Note: the PDK is modified. The flow below ran on ASAP7 with modified .lib files, in which the cells' delays, pin capacitances and power were randomly rescaled. The results are therefore not those of the original ASAP7. The other PDK files (.lef, .gds, wire RC) are unchanged.

==> config.mk <==
export PLATFORM = asap7
export DESIGN_NAME = mem_arbiter_flat
export DESIGN_NICKNAME = d
export VERILOG_FILES = /design/src/rtl/pdp8_pkg.sv /design/src/rtl/mem_arbiter_if.sv /design/src/rtl/mem_arb_rr.sv /design/src/rtl/mem_arbiter.sv /design/src/flat_wrapper.sv
export SDC_FILE = /design/constraint.sdc
export NUM_CORES = 1
export LEC_CHECK = 0
export ABC_CLOCK_PERIOD_IN_PS = 380
export BUFFER_PORTS_ARGS = -buffer_cell BUFx2_ASAP7_75t_R
export CAP_MARGIN = 20
export CORE_ASPECT_RATIO = 0.6
export CORE_MARGIN = 2
export CORE_UTILIZATION = 50
export CORNER = TC
export CTS_CLUSTER_SIZE = 8
export DETAILED_ROUTE_END_ITERATION = 10
export PLACE_DENSITY = 0.79
export SLEW_MARGIN = 20
export SYNTH_ARGS = -nofsm -noshare
export SYNTH_HDL_FRONTEND = slang
export SYNTH_SLANG_ARGS = --single-unit
export TC_NLDM_LIB_FILES = /design/modified/asap7sc7p5t_AO_RVT_TT_nldm_211120.lib /design/modified/asap7sc7p5t_INVBUF_RVT_TT_nldm_220122.lib /design/modified/asap7sc7p5t_OA_RVT_TT_nldm_211120.lib /design/modified/asap7sc7p5t_SIMPLE_RVT_TT_nldm_211120.lib /design/modified/asap7sc7p5t_SEQ_RVT_TT_nldm_220123.lib
==> constraint.sdc <==
# times in ps, capacitances in fF
create_clock -name clk -period 380 [get_ports clk]
set_input_delay 57 -clock clk [delete_from_list [all_inputs] [get_ports clk]]
set_output_delay 57 -clock clk [all_outputs]
set_load 1 [all_outputs]
==> src/rtl/pdp8_pkg.sv <==
// Shared widths, FSM/requester enums and the memory command payload for the arbiter.
package pdp8_pkg;

  localparam int unsigned ADDR_WIDTH = 12;
  localparam int unsigned DATA_WIDTH = 12;
  localparam int unsigned CNT_WIDTH  = 4;

  typedef logic [ADDR_WIDTH-1:0] addr_t;
  typedef logic [DATA_WIDTH-1:0] data_t;

  typedef enum logic [1:0] {
    IDLE     = 2'd0,
    ACCESS   = 2'd1,
    COMPLETE = 2'd2
  } arb_state_t;

  typedef enum logic {
    REQ_IFU = 1'b0,
    REQ_EXU = 1'b1
  } requester_t;

  // Memory-side command; all-zero whenever no access is in flight
  typedef struct packed {
    logic  rd;
    logic  wr;
    addr_t addr;
    data_t wdata;
  } mem_cmd_t;

endpackage

==> src/rtl/mem_arbiter_if.sv <==
// Bundle of IFU, EXU and memory-side signals around the arbiter.
interface mem_arbiter_if;
  import pdp8_pkg::*;

  logic  ifu_rd_req;
  addr_t ifu_rd_addr;
  data_t ifu_rd_data;
  logic  ifu_rd_done;

  logic  exu_rd_req;
  logic  exu_wr_req;
  addr_t exu_addr;
  data_t exu_wr_data;
  data_t exu_rd_data;
  logic  exu_done;

  logic  mem_rd_req;
  logic  mem_wr_req;
  addr_t mem_addr;
  data_t mem_wr_data;
  data_t mem_rd_data;

  // Arbiter side
  modport slave (
    input  ifu_rd_req, ifu_rd_addr,
    input  exu_rd_req, exu_wr_req, exu_addr, exu_wr_data,
    input  mem_rd_data,
    output ifu_rd_data, ifu_rd_done,
    output exu_rd_data, exu_done,
    output mem_rd_req, mem_wr_req, mem_addr, mem_wr_data
  );

  // Requester / memory-model side
  modport master (
    output ifu_rd_req, ifu_rd_addr,
    output exu_rd_req, exu_wr_req, exu_addr, exu_wr_data,
    output mem_rd_data,
    input  ifu_rd_data, ifu_rd_done,
    input  exu_rd_data, exu_done,
    input  mem_rd_req, mem_wr_req, mem_addr, mem_wr_data
  );

endinterface

==> src/rtl/mem_arb_rr.sv <==
// Two-way round-robin pick between IFU and EXU with the last_grant register.
module mem_arb_rr
  import pdp8_pkg::*;
(
  input  logic       clk,
  input  logic       reset_n,
  input  logic       arb_en,
  input  logic       ifu_req,
  input  logic       exu_req,
  output logic       grant_vld_c,
  output requester_t grant_c
);

  requester_t last_grant_q;
  requester_t last_grant_d;

  // Pick winner: on a tie the requester not granted last wins
  always_comb begin
    grant_vld_c  = arb_en && (ifu_req || exu_req);
    grant_c      = REQ_IFU;
    if (ifu_req && exu_req) begin
      grant_c = (last_grant_q == REQ_EXU) ? REQ_IFU : REQ_EXU;
    end else if (exu_req) begin
      grant_c = REQ_EXU;
    end
    last_grant_d = grant_vld_c ? grant_c : last_grant_q;
  end

  // Reset to EXU so that IFU wins the first tie
  always_ff @(posedge clk or negedge reset_n) begin
    if (!reset_n) begin
      last_grant_q <= REQ_EXU;
    end else begin
      last_grant_q <= last_grant_d;
    end
  end

endmodule

==> src/rtl/mem_arbiter.sv <==
// Single-port memory arbiter: IFU reads and EXU reads/writes share one memory
// with a fixed MEM_LATENCY access, one transaction in flight at a time.
module mem_arbiter
  import pdp8_pkg::*;
#(
  parameter int unsigned MEM_LATENCY = 1
)
(
  input  logic          clk,
  input  logic          reset_n,
  mem_arbiter_if.slave  bus
);

  arb_state_t           state_q,    state_d;
  logic [CNT_WIDTH-1:0] cnt_q,      cnt_d;
  requester_t           owner_q,    owner_d;
  mem_cmd_t             mem_q,      mem_d;
  logic                 ifu_done_q, ifu_done_d;
  logic                 exu_done_q, exu_done_d;
  data_t                ifu_data_q, ifu_data_d;
  data_t                exu_data_q, exu_data_d;

  logic       exu_req_c;
  logic       grant_vld_c;
  requester_t grant_c;

  assign exu_req_c = bus.exu_rd_req | bus.exu_wr_req;

  mem_arb_rr u_rr (
    .clk         (clk),
    .reset_n     (reset_n),
    .arb_en      (state_q == IDLE),
    .ifu_req     (bus.ifu_rd_req),
    .exu_req     (exu_req_c),
    .grant_vld_c (grant_vld_c),
    .grant_c     (grant_c)
  );

  // Next-state, latency counter, memory command and completion outputs
  always_comb begin
    state_d    = state_q;
    cnt_d      = cnt_q;
    owner_d    = owner_q;
    mem_d      = mem_q;
    ifu_done_d = 1'b0;
    exu_done_d = 1'b0;
    ifu_data_d = ifu_data_q;
    exu_data_d = exu_data_q;

    unique case (state_q)
      IDLE: begin
        if (grant_vld_c) begin
          state_d = ACCESS;
          cnt_d   = CNT_WIDTH'(MEM_LATENCY);
          owner_d = grant_c;
          if (grant_c == REQ_IFU) begin
            mem_d = '{rd: 1'b1, wr: 1'b0, addr: bus.ifu_rd_addr, wdata: '0};
          end else if (bus.exu_wr_req) begin
            // Write takes precedence when EXU raises both read and write
            mem_d = '{rd: 1'b0, wr: 1'b1, addr: bus.exu_addr, wdata: bus.exu_wr_data};
          end else begin
            mem_d = '{rd: 1'b1, wr: 1'b0, addr: bus.exu_addr, wdata: '0};
          end
        end
      end
      ACCESS: begin
        cnt_d = cnt_q - CNT_WIDTH'(1);
        if (cnt_q == CNT_WIDTH'(1)) begin
          state_d = COMPLETE;
          mem_d   = '0;
          if (owner_q == REQ_IFU) begin
            ifu_done_d = 1'b1;
            if (mem_q.rd) begin
              ifu_data_d = bus.mem_rd_data;
            end
          end else begin
            exu_done_d = 1'b1;
            if (mem_q.rd) begin
              exu_data_d = bus.mem_rd_data;
            end
          end
        end
      end
      COMPLETE: begin
        state_d = IDLE;
      end
      default: begin
        state_d = IDLE;
        mem_d   = '0;
      end
    endcase
  end

  // State and registered outputs; reset abandons any transaction in flight
  always_ff @(posedge clk or negedge reset_n) begin
    if (!reset_n) begin
      state_q    <= IDLE;
      cnt_q      <= '0;
      owner_q    <= REQ_EXU;
      mem_q      <= '0;
      ifu_done_q <= 1'b0;
      exu_done_q <= 1'b0;
      ifu_data_q <= '0;
      exu_data_q <= '0;
    end else begin
      state_q    <= state_d;
      cnt_q      <= cnt_d;
      owner_q    <= owner_d;
      mem_q      <= mem_d;
      ifu_done_q <= ifu_done_d;
      exu_done_q <= exu_done_d;
      ifu_data_q <= ifu_data_d;
      exu_data_q <= exu_data_d;
    end
  end

  assign bus.mem_rd_req  = mem_q.rd;
  assign bus.mem_wr_req  = mem_q.wr;
  assign bus.mem_addr    = mem_q.addr;
  assign bus.mem_wr_data = mem_q.wdata;
  assign bus.ifu_rd_done = ifu_done_q;
  assign bus.ifu_rd_data = ifu_data_q;
  assign bus.exu_done    = exu_done_q;
  assign bus.exu_rd_data = exu_data_q;

endmodule

==> src/flat_wrapper.sv <==
// flat-port wrapper written by rule: the top's interface ports become plain ports
module mem_arbiter_flat import pdp8_pkg::*;
#(
  parameter int unsigned MEM_LATENCY = 1
)
  (clk, reset_n, bus_ifu_rd_req, bus_ifu_rd_addr, bus_exu_rd_req, bus_exu_wr_req, bus_exu_addr, bus_exu_wr_data, bus_mem_rd_data, bus_ifu_rd_data, bus_ifu_rd_done, bus_exu_rd_data, bus_exu_done, bus_mem_rd_req, bus_mem_wr_req, bus_mem_addr, bus_mem_wr_data);
  mem_arbiter_if bus_i ();
  input  logic clk;
  input  logic reset_n;
  input wire logic [$bits(bus_i.ifu_rd_req)-1:0] bus_ifu_rd_req;
  input wire logic [$bits(bus_i.ifu_rd_addr)-1:0] bus_ifu_rd_addr;
  input wire logic [$bits(bus_i.exu_rd_req)-1:0] bus_exu_rd_req;
  input wire logic [$bits(bus_i.exu_wr_req)-1:0] bus_exu_wr_req;
  input wire logic [$bits(bus_i.exu_addr)-1:0] bus_exu_addr;
  input wire logic [$bits(bus_i.exu_wr_data)-1:0] bus_exu_wr_data;
  input wire logic [$bits(bus_i.mem_rd_data)-1:0] bus_mem_rd_data;
  output wire logic [$bits(bus_i.ifu_rd_data)-1:0] bus_ifu_rd_data;
  output wire logic [$bits(bus_i.ifu_rd_done)-1:0] bus_ifu_rd_done;
  output wire logic [$bits(bus_i.exu_rd_data)-1:0] bus_exu_rd_data;
  output wire logic [$bits(bus_i.exu_done)-1:0] bus_exu_done;
  output wire logic [$bits(bus_i.mem_rd_req)-1:0] bus_mem_rd_req;
  output wire logic [$bits(bus_i.mem_wr_req)-1:0] bus_mem_wr_req;
  output wire logic [$bits(bus_i.mem_addr)-1:0] bus_mem_addr;
  output wire logic [$bits(bus_i.mem_wr_data)-1:0] bus_mem_wr_data;
  assign bus_i.ifu_rd_req = bus_ifu_rd_req;
  assign bus_i.ifu_rd_addr = bus_ifu_rd_addr;
  assign bus_i.exu_rd_req = bus_exu_rd_req;
  assign bus_i.exu_wr_req = bus_exu_wr_req;
  assign bus_i.exu_addr = bus_exu_addr;
  assign bus_i.exu_wr_data = bus_exu_wr_data;
  assign bus_i.mem_rd_data = bus_mem_rd_data;
  assign bus_ifu_rd_data = bus_i.ifu_rd_data;
  assign bus_ifu_rd_done = bus_i.ifu_rd_done;
  assign bus_exu_rd_data = bus_i.exu_rd_data;
  assign bus_exu_done = bus_i.exu_done;
  assign bus_mem_rd_req = bus_i.mem_rd_req;
  assign bus_mem_wr_req = bus_i.mem_wr_req;
  assign bus_mem_addr = bus_i.mem_addr;
  assign bus_mem_wr_data = bus_i.mem_wr_data;
  mem_arbiter #(.MEM_LATENCY(MEM_LATENCY)) u_core (.clk(clk), .reset_n(reset_n), .bus(bus_i));
endmodule
==> asap7_excerpts/config.mk <==
# Excerpt of asap7/config.mk
# The design's config.mk overrides what is set with ?=.
export DONT_USE_CELLS          = *x1p*_ASAP7* *xp*_ASAP7*
export DONT_USE_CELLS          += SDF* ICG*
export MIN_ROUTING_LAYER       ?= M2
export MIN_CLK_ROUTING_LAYER   ?= M4
export MAX_ROUTING_LAYER       ?= M7
==> asap7_excerpts/tech.lef <==
# Excerpt of asap7/lef/asap7_tech_1x_201209.lef
LAYER M1
  TYPE ROUTING ;
  DIRECTION VERTICAL ;
  PITCH 0.036 ;
  WIDTH 0.018 ;
END M1
LAYER M2
  TYPE ROUTING ;
  DIRECTION HORIZONTAL ;
  WIDTH 0.018 ;
  PITCH 0.045 0.036 ;
END M2
LAYER M3
  TYPE ROUTING ;
  DIRECTION VERTICAL ;
  PITCH 0.036 ;
  WIDTH 0.018 ;
END M3
LAYER M4
  TYPE ROUTING ;
  DIRECTION HORIZONTAL ;
  PITCH 0.048 ;
  WIDTH 0.024 ;
END M4
LAYER M5
  TYPE ROUTING ;
  DIRECTION VERTICAL ;
  PITCH 0.048 ;
  WIDTH 0.024 ;
END M5
LAYER M6
  TYPE ROUTING ;
  DIRECTION HORIZONTAL ;
  PITCH 0.064 ;
  WIDTH 0.032 ;
END M6
LAYER M7
  TYPE ROUTING ;
  DIRECTION VERTICAL ;
  PITCH 0.064 ;
  WIDTH 0.032 ;
  TYPE ROUTING ;
  DIRECTION VERTICAL ;
END M7
# Excerpt of asap7/lef/asap7sc7p5t_28_R_1x_220121a.lef
SITE asap7sc7p5t
  CLASS CORE ;
  SIZE 0.054 BY 0.270 ;
END asap7sc7p5t
==> asap7_excerpts/setRC.tcl <==
# Excerpt of asap7/setRC.tcl
# kohm/um and fF/um, for estimates until the routed wires are extracted.
set_layer_rc -layer M2 -resistance 4.62311E-02 -capacitance 1.84542E-01
set_layer_rc -layer M3 -resistance 3.63251E-02 -capacitance 1.53955E-01
set_layer_rc -layer M4 -resistance 2.03083E-02 -capacitance 1.89434E-01
set_layer_rc -layer M5 -resistance 1.93005E-02 -capacitance 1.71593E-01
set_layer_rc -layer M6 -resistance 1.18619E-02 -capacitance 1.76146E-01
set_layer_rc -layer M7 -resistance 1.25311E-02 -capacitance 1.47030E-01
set_wire_rc -signal -resistance 3.23151E-02 -capacitance 1.73323E-01
set_wire_rc -clock -resistance 5.13971E-02 -capacitance 1.44549E-01
==> asap7_excerpts/modified/cells.lib <==
/* modified .lib (not the original values) */
/* Excerpt of the modified library that the flow read. It holds, for a selection of cell families,
   the type with the most total area after synthesis of the first run. Some cells of the worst setup
   path after layout of the first run are included. Some of that path's arcs have their delay table,
   with only the index points near the path's slews and loads. The other tables are samples, cut to
   their first index points. Units and nominal conditions, the same in each file, are given once.
   Other cells, attributes and tables are omitted. */
/* /design/modified/asap7sc7p5t_AO_RVT_TT_nldm_211120.lib (modified) */
library (asap7sc7p5t_AO_RVT_TT_nldm_211120) {
  delay_model : table_lookup;
  capacitive_load_unit (1,ff);
  leakage_power_unit : "1pW";
  time_unit : "1ps";
  voltage_unit : "1V";
  nom_voltage : 0.7;
  lu_table_template (delay_template_7x7_x1) {
    variable_1 : input_net_transition;
    variable_2 : total_output_net_capacitance;
  }
  power_lut_template (power_template_7x7_x1) {
    variable_1 : input_transition_time;
    variable_2 : total_output_net_capacitance;
  }
  cell (AO21x1_ASAP7_75t_R) {
    area : 0.08748;
    leakage_power () {
      value : 99.4931;
    }
    pin (Y) {
      direction : output;
      function : "(A1 * A2) + (B)";
      timing () {
        related_pin : "A1";
        timing_sense : positive_unate;
        timing_type : combinational;
        cell_rise (delay_template_7x7_x1) {
          index_1 ("5, 10");
          index_2 ("0.72, 1.44");
          values ( \
            "9.25568, 11.0723", \
            "9.87068, 11.6865" \
          );
        }
      }
      internal_power () {
        related_pin : "B";
        when : "(!A1 * !A2)";
        rise_power (power_template_7x7_x1) {
          index_1 ("5, 10");
          index_2 ("0.72, 1.44, 2.88");
          values ( \
            "0.103093, 0.107229, 0.110614", \
            "0.0988502, 0.102752, 0.106262" \
          );
        }
      }
    }
    pin (A1) {
      direction : input;
      capacitance : 0.550465;
    }
    pin (A2) {
      direction : input;
      capacitance : 0.56432;
    }
    pin (B) {
      direction : input;
      capacitance : 0.56503;
    }
  }
}
/* /design/modified/asap7sc7p5t_INVBUF_RVT_TT_nldm_220122.lib (modified) */
library (asap7sc7p5t_INVBUF_RVT_TT_nldm_211120) {
  lu_table_template (delay_template_7x7_x1) {
    variable_1 : input_net_transition;
    variable_2 : total_output_net_capacitance;
  }
  cell (BUFx2_ASAP7_75t_R) {
    area : 0.0729;
    pin (Y) {
      direction : output;
      function : "A";
      timing () {
        related_pin : "A";
        timing_sense : positive_unate;
        timing_type : combinational;
        cell_rise (delay_template_7x7_x1) {
          index_1 ("40, 80, 160");
          index_2 ("1.44, 2.88, 5.76");
          values ( \
            "27.0765, 30.4192, 36.3804", \
            "34.276, 37.7182, 43.7227", \
            "43.757, 47.5004, 53.6032" \
          );
        }
      }
    }
    pin (A) {
      direction : input;
      capacitance : 0.566336;
    }
  }
  cell (BUFx6f_ASAP7_75t_R) {
    area : 0.1458;
    leakage_power () {
      value : 491.126;
    }
    pin (Y) {
      direction : output;
      function : "A";
    }
    pin (A) {
      direction : input;
      capacitance : 1.27504;
    }
  }
  cell (INVx1_ASAP7_75t_R) {
    area : 0.04374;
    leakage_power () {
      value : 58.8326;
    }
    pin (Y) {
      direction : output;
      function : "!A";
      timing () {
        related_pin : "A";
        timing_sense : negative_unate;
        timing_type : combinational;
        cell_rise (delay_template_7x7_x1) {
          index_1 ("20, 40, 80");
          index_2 ("11.52, 23.04");
          values ( \
            "54.4914, 99.5009", \
            "61.8879, 106.72", \
            "77.1737, 121.8" \
          );
        }
      }
    }
    pin (A) {
      direction : input;
      capacitance : 0.787309;
    }
  }
}
/* /design/modified/asap7sc7p5t_OA_RVT_TT_nldm_211120.lib (modified) */
library (asap7sc7p5t_OA_RVT_TT_nldm_211120) {
  lu_table_template (delay_template_7x7_x1) {
    variable_1 : input_net_transition;
    variable_2 : total_output_net_capacitance;
  }
  cell (OA31x2_ASAP7_75t_R) {
    area : 0.2187;
    leakage_power () {
      value : 233.169;
    }
    pin (Y) {
      direction : output;
      function : "(A1 * B1) + (A2 * B1) + (A3 * B1)";
      timing () {
        related_pin : "A1";
        timing_sense : positive_unate;
        timing_type : combinational;
        cell_rise (delay_template_7x7_x1) {
          index_1 ("5, 10, 20");
          index_2 ("1.44, 2.88");
          values ( \
            "25.7744, 29.5078", \
            "27.1032, 30.8295", \
            "29.9564, 33.6869" \
          );
        }
      }
    }
    pin (A1) {
      direction : input;
      capacitance : 0.978749;
    }
    pin (A2) {
      direction : input;
      capacitance : 0.983812;
    }
    pin (A3) {
      direction : input;
      capacitance : 1.18064;
    }
    pin (B1) {
      direction : input;
      capacitance : 0.556998;
    }
  }
}
/* /design/modified/asap7sc7p5t_SIMPLE_RVT_TT_nldm_211120.lib (modified) */
library (asap7sc7p5t_SIMPLE_RVT_TT_nldm_211120) {
  lu_table_template (delay_template_7x7_x1) {
    variable_1 : input_net_transition;
    variable_2 : total_output_net_capacitance;
  }
  power_lut_template (power_template_7x7_x1) {
    variable_1 : input_transition_time;
    variable_2 : total_output_net_capacitance;
  }
  cell (AND3x1_ASAP7_75t_R) {
    area : 0.08748;
    leakage_power () {
      value : 137.034;
    }
    pin (Y) {
      direction : output;
      function : "(A * B * C)";
      timing () {
        related_pin : "A";
        timing_sense : positive_unate;
        timing_type : combinational;
        cell_rise (delay_template_7x7_x1) {
          index_1 ("5, 10, 20");
          index_2 ("0.72, 1.44, 2.88");
          values ( \
            "12.7039, 14.8976, 18.6494", \
            "13.4554, 15.6766, 19.3853", \
            "15.1178, 17.2751, 21.0204" \
          );
        }
      }
      internal_power () {
        related_pin : "C";
        rise_power (power_template_7x7_x1) {
          index_1 ("5, 10");
          index_2 ("0.72, 1.44, 2.88");
          values ( \
            "0.100957, 0.105361, 0.110095", \
            "0.0976374, 0.10184, 0.106601" \
          );
        }
      }
    }
    pin (A) {
      direction : input;
      capacitance : 0.819759;
    }
    pin (B) {
      direction : input;
      capacitance : 0.768691;
    }
    pin (C) {
      direction : input;
      capacitance : 0.767683;
    }
  }
  cell (NAND2x1_ASAP7_75t_R) {
    area : 0.08748;
    leakage_power () {
      value : 79.3749;
    }
    pin (Y) {
      direction : output;
      function : "(!A) + (!B)";
      timing () {
        related_pin : "A";
        timing_sense : negative_unate;
        timing_type : combinational;
        cell_rise (delay_template_7x7_x1) {
          index_1 ("5, 10");
          index_2 ("0.72, 1.44");
          values ( \
            "9.33939, 12.0072", \
            "10.8833, 13.6386" \
          );
        }
      }
    }
    pin (A) {
      direction : input;
      capacitance : 1.12881;
    }
    pin (B) {
      direction : input;
      capacitance : 1.12898;
    }
  }
  cell (NOR2x1_ASAP7_75t_R) {
    area : 0.08748;
    leakage_power () {
      value : 79.6009;
    }
    pin (Y) {
      direction : output;
      function : "(!A * !B)";
      timing () {
        related_pin : "A";
        timing_sense : negative_unate;
        timing_type : combinational;
        cell_rise (delay_template_7x7_x1) {
          index_1 ("5, 10, 20");
          index_2 ("0.72, 1.44");
          values ( \
            "5.03291, 6.55435", \
            "5.84828, 7.38173", \
            "7.14286, 8.8492" \
          );
        }
      }
    }
    pin (A) {
      direction : input;
      capacitance : 1.0314;
    }
    pin (B) {
      direction : input;
      capacitance : 1.0477;
    }
  }
  cell (OR3x1_ASAP7_75t_R) {
    area : 0.08748;
    leakage_power () {
      value : 106.689;
    }
    pin (Y) {
      direction : output;
      function : "(A) + (B) + (C)";
      timing () {
        related_pin : "A";
        timing_sense : positive_unate;
        timing_type : combinational;
        cell_rise (delay_template_7x7_x1) {
          index_1 ("5, 10, 20");
          index_2 ("0.72, 1.44");
          values ( \
            "8.38196, 10.3099", \
            "9.43765, 11.362", \
            "11.2489, 13.1779" \
          );
        }
      }
    }
    pin (A) {
      direction : input;
      capacitance : 0.804452;
    }
    pin (B) {
      direction : input;
      capacitance : 0.752164;
    }
    pin (C) {
      direction : input;
      capacitance : 0.752553;
    }
  }
  cell (TIEHIx1_ASAP7_75t_R) {
    area : 0.04374;
    leakage_power () {
      value : 0.587478;
    }
    pin (H) {
      direction : output;
      function : "1";
    }
  }
}
/* /design/modified/asap7sc7p5t_SEQ_RVT_TT_nldm_220123.lib (modified) */
library (asap7sc7p5t_SEQ_RVT_TT_nldm_220123) {
  lu_table_template (delay_template_7x7) {
    variable_1 : input_net_transition;
    variable_2 : total_output_net_capacitance;
  }
  power_lut_template (passive_power_template_7x1) {
    variable_1 : input_transition_time;
  }
  cell (DFFASRHQNx1_ASAP7_75t_R) {
    area : 0.37908;
    leakage_power () {
      value : 256.814;
    }
    pin (QN) {
      direction : output;
      function : "IQN";
      timing () {
        related_pin : "CLK";
        timing_sense : non_unate;
        timing_type : rising_edge;
        cell_fall (delay_template_7x7) {
          index_1 ("10, 20, 40, 80");
          index_2 ("5.76, 11.52, 23.04");
          values ( \
            "53.5434, 67.5961, 92.7986", \
            "55.7295, 69.7833, 94.9865", \
            "59.4161, 73.4799, 98.6635", \
            "64.762, 78.8281, 104.018" \
          );
        }
      }
    }
    pin (CLK) {
      direction : input;
      capacitance : 0.620285;
      internal_power () {
        when : "(!D * !RESETN * !SETN * !QN)";
        rise_power (passive_power_template_7x1) {
          index_1 ("5, 10, 20");
          values ( \
            "0.368479, 0.364469, 0.357735" \
          );
        }
      }
    }
    pin (D) {
      direction : input;
      capacitance : 0.75265;
    }
    pin (RESETN) {
      direction : input;
      capacitance : 0.991319;
    }
    pin (SETN) {
      direction : input;
      capacitance : 1.44646;
    }
    ff (IQN,IQNN) {
      clear : "!SETN";
      clocked_on : "CLK";
      next_state : "!D";
      preset : "!RESETN";
    }
  }
}
(results with the modified .lib)
# Word-level counts from Yosys, hierarchy flattened
# Cells that the tools add are included.
[op_classes]
n_mux = 19
n_reduce_logical = 11
n_eq_ne = 5
n_bitwise = 3
n_addsub = 1
[op_table]
columns = ["operator", "n"]
rows = [
  ["2-to-1 mux 26 bit", 4],
  ["case mux 26 bit (3 select lines)", 1],
  ["2-to-1 mux 1 bit", 9],
  ["case mux 4 bit (2 select lines)", 1],
  ["AND reduction 4 bit", 2],
  ["AND reduction 2 bit", 3],
  ["equality test 4 x 1 -> 1 bit, second input constant", 1],
  ["2-to-1 mux 2 bit", 2],
  ["2-to-1 mux 4 bit", 1],
  ["inequality test 2 x 1 -> 1 bit, second input constant", 2],
  ["case mux 2 bit (2 select lines)", 1],
  ["subtractor 4 x 1 -> 4 bit, second input constant", 1],
  ["AND reduction 3 bit", 1],
  ["equality test 2 x 1 -> 1 bit, second input constant", 1],
  ["equality test 2 bit, second input constant", 1],
  ["logical AND 1 bit", 2],
  ["logical NOT 2 bit", 1],
  ["inverter 1 bit", 2],
  ["nonzero test 2 bit", 1],
  ["logical OR 1 bit", 1],
  ["OR 1 bit", 1],
]
[word_totals]
reg_bits = 60
inputBits = 53
wordCells = 51
output_inout_bits = 52

# Depth between registers and ports, before layout
# Gate-level depths: netlist of the first run.
[depth]
word_depth = 6
depth_mapped = 6

# Modules after synthesis
# Synthesis of the first run repeated with hierarchy kept, for this count alone.
[unflattened]
hier_cells = 299
area_unflattened_um2 = 43.113
[modules_own_cells]
columns = ["mod", "area_each_um2", "cells_each", "n_inst"]
rows = [
  ["mem_arbiter", 42.136, 291, 1],
  ["mem_arb_rr", 0.977, 8, 1],
]

# Worst setup path after synthesis of the first run
# Ideal clock, no wire load.
[synth_path]
path_kind = "input-to-reg"
startpoint = "in bus_exu_rd_req"
endpoint = "reg u_core.mem_q (netlist bit u_core.bus.mem_addr[0])"
arrival_time_ps = 172.7
setup_ps = 12.4
stages = 5
path_slack_ps = 195.0
path_cell_list = "OR3x1 > AO21x2 > NAND2x2 > BUFx6f > OA31x2"
[synth_between]
elab_chain_len = 6
elab_cells_between_ends = 11
[synth_lines]
columns = ["element", "line_no", "text"]
rows = [
  ["from (decl)", "flat_wrapper.sv:12", "input wire logic [$bits(bus_i.exu_rd_req)-1:0] bus_exu_rd_req;"],
  ["OR 1 bit *", "mem_arbiter.sv:27", "assign exu_req_c = bus.exu_rd_req | bus.exu_wr_req;"],
  ["2-to-1 mux 1 bit or logical AND 1 bit (tied branches)", "mem_arb_rr.sv:23, mem_arb_rr.sv:21", ""],
  ["2-to-1 mux 1 bit", "mem_arb_rr.sv:21", "if (ifu_req && exu_req) begin"],
  ["2-to-1 mux 26 bit", "mem_arbiter.sv:56", "if (grant_c == REQ_IFU) begin"],
  ["2-to-1 mux 26 bit", "mem_arbiter.sv:52", "if (grant_vld_c) begin"],
  ["case mux 26 bit (3 select lines)", "mem_arbiter.sv:50", "unique case (state_q)"],
  ["to (signal assigned)", "mem_arbiter.sv:109", "mem_q <= mem_d;"],
  ["to (decl)", "mem_arbiter.sv:17", "mem_cmd_t mem_q, mem_d;"],
]
# Every way passes the cells marked *; elsewhere a longest branch is shown, timed or not. The select of a mux whose other input is x is not followed.
# A chain may end at the register's enable or synchronous reset.

# Worst setup path after layout of the first run
[layout_path]
startpoint = "reg u_core.mem_q (netlist bit u_core.bus.mem_rd_req)"
endpoint = "out bus_mem_rd_req"
[layout_lines]
columns = ["element", "line_no", "text"]
rows = [
  ["to (decl)", "flat_wrapper.sv:21", "output wire logic [$bits(bus_i.mem_rd_req)-1:0] bus_mem_rd_req;"],
]
# No word-level cell between the ends.

# Use of the excerpt's cells after synthesis of the first run
[synth_cells_by_type]
columns = ["cell", "n", "total_area_um2"]
rows = [
  ["DFFASRHQNx1", 59, 22.366],
  ["AND3x1", 39, 3.412],
  ["AO21x1", 30, 2.624],
  ["OA31x2", 12, 2.624],
  ["INVx1", 59, 2.581],
  ["OR3x1", 13, 1.137],
  ["BUFx6f", 6, 0.875],
  ["BUFx2", 6, 0.437],
  ["NAND2x1", 4, 0.350],
  ["NOR2x1", 1, 0.087],
  ["TIEHIx1", 1, 0.044],
  ["other types (20)", 56, 6.357],
  ["total", 286, 42.894],
]

# Slew, load and delay along the final worst setup path of the first run
# Extracted parasitics: loads include the wires, and delays are computed at the effective capacitance, not at the whole load.
[layout_launch]
path_kind = "reg-to-output"
launch_clk_at_ps = 60.5
[layout_path_arcs]
columns = ["cell", "pins", "edge_in_out", "input_wire_delay_ps", "in_slew_ps", "fanout", "output_load_fF", "cell_delay_ps"]
rows = [
  ["DFFASRHQNx1", "CLK->QN", "rise->fall", 0.0, 22.1, 14, 13.66, 73.7],
  ["INVx1", "A->Y", "fall->rise", 2.0, 73.6, 15, 13.91, 83.5],
  ["BUFx2", "A->Y", "rise->rise", 0.5, 133.5, 1, 1.34, 40.3],
]
[layout_path_end]
arrival_time_ps = 260.7
t_required_ps = 323.0
path_slack_ps = 62.3

(results with the modified .lib)
==> metrics.yaml, run 1 <==
dr_wl_m4_um: 139
grt_util_all_layers_pct: 7.19
synth_area_leader_cell: "DFFASRHQNx1"
reg2reg_to: "u_core.bus.ifu_rd_data[3]"
routed-via-count: 3227
power.total_w: 0.00120
m3_length_um: 466
path_clk_slew_ps: 23
drive_gt1_share_pct: 35.5
worstPathMaxFanout: 15
r2r_cells: 3
cts.repair.resized: 0
path_cells: "INVx1, BUFx2"
synth.distinct_cells: 31
tightest_slew_ps: 153
wl_um: 1030
reg2reg_slack_ps: 121
via_per_inst: 6.52
outcome: "finished clean"
antenna-diode-count: 0
finalCritPeriodShare_pct: 83.6
crit_type: "flip-flop to primary output"
netlist_top_cells_area: "DFFASRHQNx1 52%, AND3x1 8.0%, AO21x1 6.1%"
hp-class: "primary input to flip-flop"
synth.top_cell.area_share_pct: 52.1
m2Wirelength_um: 361
synth_area_um2: 42.9
p_leak_nw: 37.2
area_delta_synth_final_pct: 27.1
die_w_um: 16.0
period_needed_ps: 318
fin_nets: 493
cpPeakStageDelay_ps: 84
yosys_warnings: 1
worstPathRequired_ps: 323
clockRootBuffer: "BUFx4"
dr.pass1.iters: 2
setup_viol: 0
highest_layer: "M5"
ant_nets: 0
htreeDepth: 3
drc_errors: 0
initial_core_util_pct: 53.5
holdPathEnd: "u_core.bus.mem_wr_data[8]"
cts_num_sinks: 59
grt_max_degree: 35
hold_viol: 0
io_pins: 105
crit_buf_inv: 2
grt_pass1_wl_um: 1600
place_congestion: 0.549
clk_latency_ps: 62
fin_util_pct: 68.0
cts_made_buffers: 9
r2r_start: "u_core.bus.mem_rd_req"
rsz0062_at_grt: "false"
cts.path.max_buffers: 2
grt_overflow: 0
netlist_instances: 286
worst_path_dominant_cell_family: "buffers and inverters"
clock_skew_ps: 4.10
hold_buffers: 0
drt_iter0_markers: 85
critPathLaunchType: "flip-flop"
fp.dieH_um: 11.2
cp.arrival_ps: 261
cts_setup_buffers: 0
endpoint_kind: "primary output"
hold_depth: 2
whs_ps: 8.99
ys_seq_area_share_pct: 52.1
power_density_nw_per_um2: 21900
maxSlewHeadroom_pct: 52.2
dp.cells: 479
grt_pass1_vias: 3059
hold_path.startpoint: "bus_exu_wr_data[8]"
drv_slew: 0
std_cell_rows: 25
cts_tree: "done"
io_buffers: 104
dp_hpwl_um: 812
maxCapViolations: 0
fin_cells: 495
syn_avg_cell_area_um2: 0.150
die-area_um2: 178
crit_path_top_delay_cell: "INVx1"
synth-seq-cells: 59
vdd_drop_max_v: 0.00552
tns_ps: 0
wire_per_inst_um: 2.08
core-area_um2: 80.2
fmax_ghz: 3.15
## cell usage in the layout (no fill, tap or decap), drive strengths merged
| cell type | synthesis | final |
|---|---|---|
| AOI21 | 3 | 3 |
| AND4 | 1 | 1 |
| AND2 | 2 | 2 |
| OR3 | 13 | 13 |
| AO21 | 31 | 31 |
| OAI21 | 3 | 3 |
| AO211 | 1 | 1 |
| AND3 | 40 | 40 |
| AO32 | 1 | 1 |
| NAND2 | 5 | 5 |
| OA31 | 12 | 12 |
| BUF | 20 | 118 |
| AO22 | 13 | 13 |
| TIEHI | 1 | 59 |
| NAND3 | 1 | 1 |
| OA211 | 1 | 1 |
| OR2 | 1 | 1 |
| NOR2 | 1 | 1 |
| AND5 | 1 | 1 |
| OR5 | 1 | 1 |
| DFFASRHQN | 59 | 59 |
| INV | 61 | 64 |
| OA21 | 14 | 14 |
## metal layers
layer  global-route usage [%]  vias up
M1                          -     1198
M2                       15.5     1694
M3                       13.1      262
M4                       4.07       73
M5                       2.78        0
M6                          0        0
M7                          0        -
## cells in the mapped netlist (all sizes together)
master and n:
OR3 13, DFFASRHQN 59, OA21 14, NOR2 1
AND3 40, BUF 20, OAI21 3, OR2 1
AO32 1, INV 61, AND2 2, OA31 12
AND5 1, AO21 31, NAND3 1, AND4 1
AO22 13, TIEHI 1, OR5 1, OA211 1
AO211 1, AOI21 3, NAND2 5
## worst register-to-register path: stages (launching register included)
cell and delay (ps):
DFFASRHQNx1 75, INVx1 79, NAND2x1 73, AO21x1 20
## stage by stage
stage	area (um2)	setup slack (ps)
final	54.5	62.3
after global routing	54.5	51.0
after CTS	54.5	59.8
after detailed placement	52.5	126
after global placement	52.5	133
after floorplan	45.4	195
## power breakdown
part           leakage [nW]  internal [W]  total, W  switching [W]
sequential             8.67      0.000412  0.000469      0.0000574
clock                  3.18      0.000121  0.000203      0.0000817
combinational          25.3      0.000259  0.000524       0.000265
## kinds of logic (layout without fill, tap and decap cells)
| group | after synthesis | in the layout | share of synthesized area (%) |
|---|---|---|---|
| buf+inv | 81 | 182 | 11.3 |
| compound gates | 79 | 79 | 22.5 |
| simple gates | 66 | 66 | 14.0 |
| flops | 59 | 59 | 52.1 |
| other cells | 1 | 59 | 0.102 |
## area by class of cell
type	count	area (um2)
fillers	423	25.7
flip-flops and latches	59	22.4
multi-input cells	145	15.7
repair buffers	105	7.73
inverters	61	2.70
tie cells	59	2.58
clock buffers	13	1.85
well taps	50	1.46
clock inverters	3	0.175
## registers in the layout (all words and copies together), names as in the netlist
name,cells
u_core.bus.mem_rd_req,1
u_core.state_q,2
u_core.bus.mem_wr_data,12
u_core.owner_q,1
u_core.cnt_q,4
u_core.bus.mem_wr_req,1
u_core.bus.exu_rd_data,12
u_core.bus.mem_addr,12
u_core.bus.ifu_rd_done,1
u_core.bus.exu_done,1
u_core.bus.ifu_rd_data,12
## worst max path at each step
stage,cells after the start,to,start
3_5_place_dp,3,u_core.bus.ifu_rd_data[3],u_core.bus.mem_rd_req
5_1_grt,2,bus_mem_rd_req,u_core.bus.mem_rd_req
2_1_floorplan,5,u_core.bus.mem_addr[0],bus_exu_rd_req
6_report,2,bus_mem_rd_req,u_core.bus.mem_rd_req
3_3_place_gp,2,bus_mem_rd_req,u_core.bus.mem_rd_req
4_1_cts,2,bus_mem_rd_req,u_core.bus.mem_rd_req
(Power assumes the default switching activity.)
==> run 2, diff against run 1 <==
--- a/config.mk
+++ b/config.mk
@@ -5,16 +5,16 @@
 export SDC_FILE = /design/constraint.sdc
 export NUM_CORES = 1
 export LEC_CHECK = 0
-export ABC_CLOCK_PERIOD_IN_PS = 380
+export ABC_CLOCK_PERIOD_IN_PS = 270
 export BUFFER_PORTS_ARGS = -buffer_cell BUFx2_ASAP7_75t_R
 export CAP_MARGIN = 20
 export CORE_ASPECT_RATIO = 0.6
 export CORE_MARGIN = 2
-export CORE_UTILIZATION = 50
+export CORE_UTILIZATION = 47
 export CORNER = TC
 export CTS_CLUSTER_SIZE = 8
 export DETAILED_ROUTE_END_ITERATION = 10
-export PLACE_DENSITY = 0.79
+export PLACE_DENSITY = 0.78
 export SLEW_MARGIN = 20
 export SYNTH_ARGS = -nofsm -noshare
 export SYNTH_HDL_FRONTEND = slang
==> constraint.sdc (replaced) <==
# times in ps, capacitances in fF
create_clock -name clk -period 270 [get_ports clk]
set_input_delay 40.5 -clock clk [delete_from_list [all_inputs] [get_ports clk]]
set_output_delay 40.5 -clock clk [all_outputs]
set_load 1 [all_outputs]
(results with the modified .lib)
==> metrics.yaml, run 2 (same netlist as run 1, synthesis figures left out) <==
outcome: "finished clean"
path_cells: "INVx2, AO21x2, NAND2x2, OA31x2"
drt_iter0_markers: 90  # +5.9%
finalCritPeriodShare_pct: 81.9
r2r_cells: 4  # +1
cts_tree: "done"
tns_ps: 0  # unchanged
setup_viol: 0  # unchanged
grt_overflow: 0  # unchanged
drv_slew: 0  # unchanged
maxSlewHeadroom_pct: 61.4  # +9.2 points
hold_viol: 0  # unchanged
vdd_drop_max_v: 0.00732  # +33%
period_needed_ps: 221
routed-via-count: 3339  # +3.5%
die-area_um2: 186  # +4.4%
crit_buf_inv: 1  # -1
die_w_um: 16.3  # +2.4%
clockRootBuffer: "BUFx4"
dr.pass1.iters: 4  # +2
grt_pass1_vias: 3171  # +3.7%
cp.depth: 4  # +2
tightest_slew_ps: 123  # -29.3 ps
cts.path.max_buffers: 2  # unchanged
antenna-diode-count: 0  # unchanged
place_congestion: 0.531  # -3.4%
cp.arrival_ps: 270  # +10 ps
critPathLaunchType: "flip-flop"
endpoint_kind: "flip-flop"
placed_area_um2: 52.9  # +0.72%
fin_area_um2: 55.8  # +2.4%
area_delta_synth_final_pct: 30.2
path_clk_slew_ps: 22  # about the same
fillers: 449  # +6.1%
std_cell_rows: 26  # +4.0%
power_density_nw_per_um2: 30000  # +37%
wire_per_inst_um: 2.05  # -1.5%
grt_max_degree: 30  # -14%
io_pins: 105  # unchanged
cts_made_buffers: 9  # unchanged
final_common_cell: "BUFx2"
drive_gt1_share_pct: 38.1  # +2.6 points
dp_hpwl_um: 819  # +0.94%
clock_skew_ps: 4.13  # +0.0289 ps
via_per_inst: 6.47  # -0.74%
ant_nets: 0  # unchanged
rsz0062_at_grt: "false"
grt_pass1_wl_um: 1660  # +4.0%
crit_type: "flip-flop to flip-flop"
initial_core_util_pct: 49.8  # -3.6 points
cts.repair.resized: 0  # unchanged
drc_errors: 0  # unchanged
worstPathRequired_ps: 319  # -4 ps
htreeDepth: 3  # unchanged
p_leak_nw: 38.5  # +3.6%
hold_depth: 3  # +1
hp-class: "primary input to flip-flop"
grt_util_all_layers_pct: 7.06  # -0.13 points
core-area_um2: 86.1  # +7.3%
fmax_ghz: 4.52
maxCapViolations: 0  # unchanged
worstPathMaxFanout: 26  # +11
io_buffers: 104  # unchanged
cpPeakStageDelay_ps: 57  # -26 ps
crit_path_top_delay_cell: "DFFASRHQNx1"
worst_path_dominant_cell_family: "compound AO/OA/AOI/OAI gates"
cts_num_sinks: 59  # unchanged
clk_latency_ps: 62  # about the same
final_cell_mix: "120 x BUFx2, 59 x INVx1, 59 x DFFASRHQNx1, 59 x TIEHIx1, 39 x AND3x1"
fp.dieH_um: 11.4  # +2.0%
wl_um: 1060  # +2.7%
fin_nets: 512  # +3.9%
-- run 2: changes by cell type in the layout (fill, tap and decap cells not counted) --
cell	delta
BUFx3	+6
INVx2	-2
BUFx2	+16
BUFx16f	-1
-- run 2: worst paths after layout --
kind                                      startpoint  slack (ps)                    endpoint
max                                u_core.state_q[0]          49      u_core.bus.mem_addr[2]
min                              bus_mem_rd_data[10]           3  u_core.bus.ifu_rd_data[10]
max reg2reg                        u_core.state_q[0]          49      u_core.bus.mem_addr[2]
min reg2reg                u_core.bus.ifu_rd_data[2]          46   u_core.bus.ifu_rd_data[2]
max in group asynchronous                    reset_n         176   u_core.bus.ifu_rd_data[3]
min in group asynchronous                    reset_n           9      u_core.bus.mem_addr[5]
-- run 2: stage by stage --
| step | cells | hold slack, ps | util (%) | setup slack, ps | power (W) |
|---|---|---|---|---|---|
| after CTS | 513 | 1.35 | 64.6 | 51.2 | 0.00168 |
| after floorplan | 344 | 23.2 | - | 93.8 | 0.00126 |
| after global routing | 516 | 0.0198 | 64.9 | 40.8 | 0.00173 |
| after detailed placement | 484 | 45.8 | 61.4 | 41.3 | 0.00142 |
| final | 516 | 2.94 | 64.9 | 48.9 | 0.00167 |
| after global placement | 484 | 45.7 | 61.4 | 46.8 | 0.00141 |
-- run 2: worst reg2reg max path: cells and delay by family, from the launching register on --
| family | cells | stage delay (ps) |
|---|---|---|
| buffers and inverters | 1 | 22 |
| DFF | 1 | 57 |
| and+or+nand+nor | 1 | 50 |
| AOI/OAI and AO/OA | 2 | 79 |
-- run 2: timing repair --
item / CTS / global route
hold buffers: 13 / 3
setup buffers: 0 / 0
hold endpoints to repair: 13 / 3
endpoints found under the setup margin: 0 / 0
-- run 2: layout make-up --
type / instances / area, um2 / area share, %
multi-input combinational: 145 / 15.7 / 28.0
sequential: 59 / 22.4 / 40.1
clock buffer: 15 / 1.74 / 3.11
tie: 59 / 2.58 / 4.62
inverter: 61 / 2.70 / 4.83
tap: 52 / 1.52 / 2.72
clock inverter: 1 / 0.0583 / 0.104
timing repair buffer: 124 / 9.21 / 16.5
-- run 2: metal layers --
| metal | wire, um | part of all wire (%) | global-route usage [%] | up-vias |
|---|---|---|---|---|
| M4 | 120 | 11 | 3.48 | 80 |
| M6 | 0 | 0 | 0 | 0 |
| M5 | 67 | 6.3 | 2.95 | 0 |
| M3 | 497 | 47 | 13.3 | 242 |
| M7 | 0 | 0 | 0 | - |
| M2 | 375 | 35 | 14.9 | 1781 |
| M1 | - | - | - | 1236 |
-- run 2: where the power goes --
group | total, W | switching, W | internal, W | leakage (nW)
clock network | 0.000259 | 0.000109 | 0.000150 | 2.70
registers | 0.000650 | 0.0000708 | 0.000579 | 8.67
logic | 0.000764 | 0.000389 | 0.000375 | 27.1
total | 0.00167 | 0.000569 | 0.00110 | 38.5
==> run 3, diff against run 2 <==
--- a/config.mk
+++ b/config.mk
@@ -5,16 +5,16 @@
 export SDC_FILE = /design/constraint.sdc
 export NUM_CORES = 1
 export LEC_CHECK = 0
-export ABC_CLOCK_PERIOD_IN_PS = 270
+export ABC_CLOCK_PERIOD_IN_PS = 208
 export BUFFER_PORTS_ARGS = -buffer_cell BUFx2_ASAP7_75t_R
 export CAP_MARGIN = 20
 export CORE_ASPECT_RATIO = 0.6
 export CORE_MARGIN = 2
-export CORE_UTILIZATION = 47
+export CORE_UTILIZATION = 50
 export CORNER = TC
 export CTS_CLUSTER_SIZE = 8
 export DETAILED_ROUTE_END_ITERATION = 10
-export PLACE_DENSITY = 0.78
+export PLACE_DENSITY = 0.79
 export SLEW_MARGIN = 20
 export SYNTH_ARGS = -nofsm -noshare
 export SYNTH_HDL_FRONTEND = slang
==> constraint.sdc (replaced) <==
# times in ps, capacitances in fF
create_clock -name clk -period 208 [get_ports clk]
set_input_delay 31.2 -clock clk [delete_from_list [all_inputs] [get_ports clk]]
set_output_delay 31.2 -clock clk [all_outputs]
set_load 1 [all_outputs]
(results with the modified .lib)
==> metrics.yaml, run 3 (same netlist as run 1, synthesis figures left out) <==
outcome: "finished clean"
drc_errors: 0  # unchanged
maxCapViolations: 0  # unchanged
routed-via-count: 3482  # +4.3%
initial_core_util_pct: 53.5  # +3.6 points
area_delta_synth_final_pct: 36.2
highest_layer: "M5"
critPathLaunchType: "flip-flop"
htreeDepth: 3  # unchanged
clock_skew_ps: 4.39  # +0.262 ps
io_pins: 105  # unchanged
antenna-diode-count: 0  # unchanged
m2Wirelength_um: 364  # -2.9%
period_needed_ps: 200  # -20.7 ps
wire_per_inst_um: 1.97  # -3.9%
worstPathMaxFanout: 17  # -35%
drive_gt1_share_pct: 42.5  # +4.3 points
hp-class: "primary input to flip-flop"
hold_depth: 3  # unchanged
tns_ps: 0  # unchanged
grt_max_degree: 60  # +100%
maxSlewHeadroom_pct: 50.1  # -11 points
dp_hpwl_um: 826  # +0.84%
hold_path.startpoint: "bus_ifu_rd_addr[9]"
fp.dieH_um: 11.2  # -2.0%
final_common_cell: "BUFx2"
power.total_w: 0.00223  # +33%
worstPathRequired_ps: 256  # -63 ps
r2r_cells: 5  # +1
crit_type: "flip-flop to flip-flop"
crit_buf_inv: 2  # +1
final_cell_mix: "146 x BUFx2, 59 x DFFASRHQNx1, 59 x TIEHIx1, 58 x INVx1, 39 x AND3x1"
fillers: 414  # -7.8%
setup_viol: 0  # unchanged
worst_path_dominant_cell_family: "buffers and inverters"
crit_path_top_delay_cell: "DFFASRHQNx1"
fin_nets: 546  # +6.6%
hold_viol: 0  # unchanged
cpPeakStageDelay_ps: 57  # about the same
dp.cells: 490  # +1.2%
endpoint_kind: "flip-flop"
power_density_nw_per_um2: 38200  # +27%
fin_cells: 547  # +6.0%
m3_length_um: 496  # -0.20%
cts_num_sinks: 59  # unchanged
cts.path.max_buffers: 2  # unchanged
p_leak_nw: 42.2  # +9.7%
reg2reg_to: "u_core.bus.mem_wr_data[7]"
grt_util_all_layers_pct: 7.35  # +0.29 points
rsz0062_at_grt: "false"
fmax_ghz: 4.99  # +10%
cts_tree: "done"
fin_ws_ps: 7.62  # -41.3 ps
grt_pass1_wl_um: 1650  # -0.42%
tightest_slew_ps: 160  # +36.2 ps
vdd_drop_max_v: 0.0103  # +40%
grt_pass1_vias: 3269  # +3.1%
clk_latency_ps: 62  # about the same
path_cells: "INVx2, AO21x2, NAND2x2, BUFx3, AO22x1"
drt_iter0_markers: 139  # +54%
wl_um: 1080  # +1.9%
via_per_inst: 6.37  # -1.6%
io_buffers: 104  # unchanged
die-area_um2: 178  # -4.2%
grt_overflow: 0  # unchanged
clockRootBuffer: "BUFx4"
dp_slack_ps: 8.08  # -33.3 ps
std_cell_rows: 25  # -3.8%
die_w_um: 16.0  # -2.3%
ant_nets: 0  # unchanged
r2r_start: "u_core.state_q[0]"
holdPathEnd: "u_core.bus.mem_addr[9]"
dr_wl_m4_um: 143  # +19%
reg2reg_slack_ps: 8  # -41 ps
place_congestion: 0.562  # +5.9%
finalCritPeriodShare_pct: 96.3  # +14 points
core-area_um2: 80.2  # -6.8%
dr.pass1.iters: 4  # unchanged
drv_slew: 0  # unchanged
path_clk_slew_ps: 23  # about the same
cp.arrival_ps: 249  # -22 ps
cts_made_buffers: 9  # unchanged
whs_ps: 2.38  # -0.561 ps
## run 3: cell count changes in the layout (fill, tap and decap cells not counted), sizes merged
cell / delta
BUF: +33
## run 3: repair_timing
| item | CTS | global route |
|---|---|---|
| setup buffers | 0 | 0 |
| hold buffers | 29 | 13 |
| hold endpoints to repair | 25 | 11 |
| gates resized for setup | 0 | 1 |
| setup endpoints to repair | 0 | 1 |
## run 3: worst reg2reg max path: stages (launching register included)
cell,delay (ps)
DFFASRHQNx1,57
INVx2,21
AO21x2,19
NAND2x2,36
BUFx3,38
AO22x1,16
## run 3: how the worst max path moves through the flow
| stage | depth (start not counted) | endpoint | startpoint | slack (ps) |
|---|---|---|---|---|
| global route | 5 | u_core.bus.mem_wr_data[9] | u_core.state_q[0] | 0.7 |
| detailed placement | 6 | u_core.bus.mem_wr_data[7] | bus_exu_wr_req | 8 |
| CTS | 2 | bus_mem_rd_req | u_core.bus.mem_rd_req | 5 |
| floorplan | 6 | u_core.bus.mem_addr[0] | u_core.cnt_q[1] | 32 |
| global placement | 6 | u_core.bus.mem_wr_data[10] | bus_exu_wr_req | 11 |
| finish | 5 | u_core.bus.mem_wr_data[7] | u_core.state_q[0] | 8 |
## run 3: power breakdown
part | internal (W) | switching (W)
registers | 0.000752 | 0.0000903
clock network | 0.000194 | 0.000141
logic | 0.000541 | 0.000515
## run 3: cell type report
| type | instances | area [um2] | share of cell area [%] |
|---|---|---|---|
| clock buffers | 14 | 1.71 | 2.92 |
| clock inverters | 1 | 0.0583 | 0.0999 |
| inverters | 61 | 2.71 | 4.64 |
| multi-input cells | 145 | 15.7 | 26.8 |
| flip-flops and latches | 59 | 22.4 | 38.3 |
| well taps | 50 | 1.46 | 2.50 |
| tie cells | 59 | 2.58 | 4.42 |
| repair buffers | 158 | 11.9 | 20.3 |
## run 3: metal layers
metal / global-route usage, % / vias up
M1: - / 1303
M2: 15.7 / 1845
M3: 13.9 / 256
M4: 3.47 / 78
M5: 3.01 / 0
M6: 0 / 0
M7: 0 / -
## run 3: metrics by stage
| step | cell area [um2] | utilization [%] |
|---|---|---|
| 2_1_floorplan | 45.4 | - |
| 3_3_place_gp | 53.6 | 66.8 |
| 3_5_place_dp | 53.6 | 66.8 |
| 4_1_cts | 57.4 | 71.6 |
| 5_1_grt | 58.4 | 72.8 |
| 6_report | 58.4 | 72.8 |
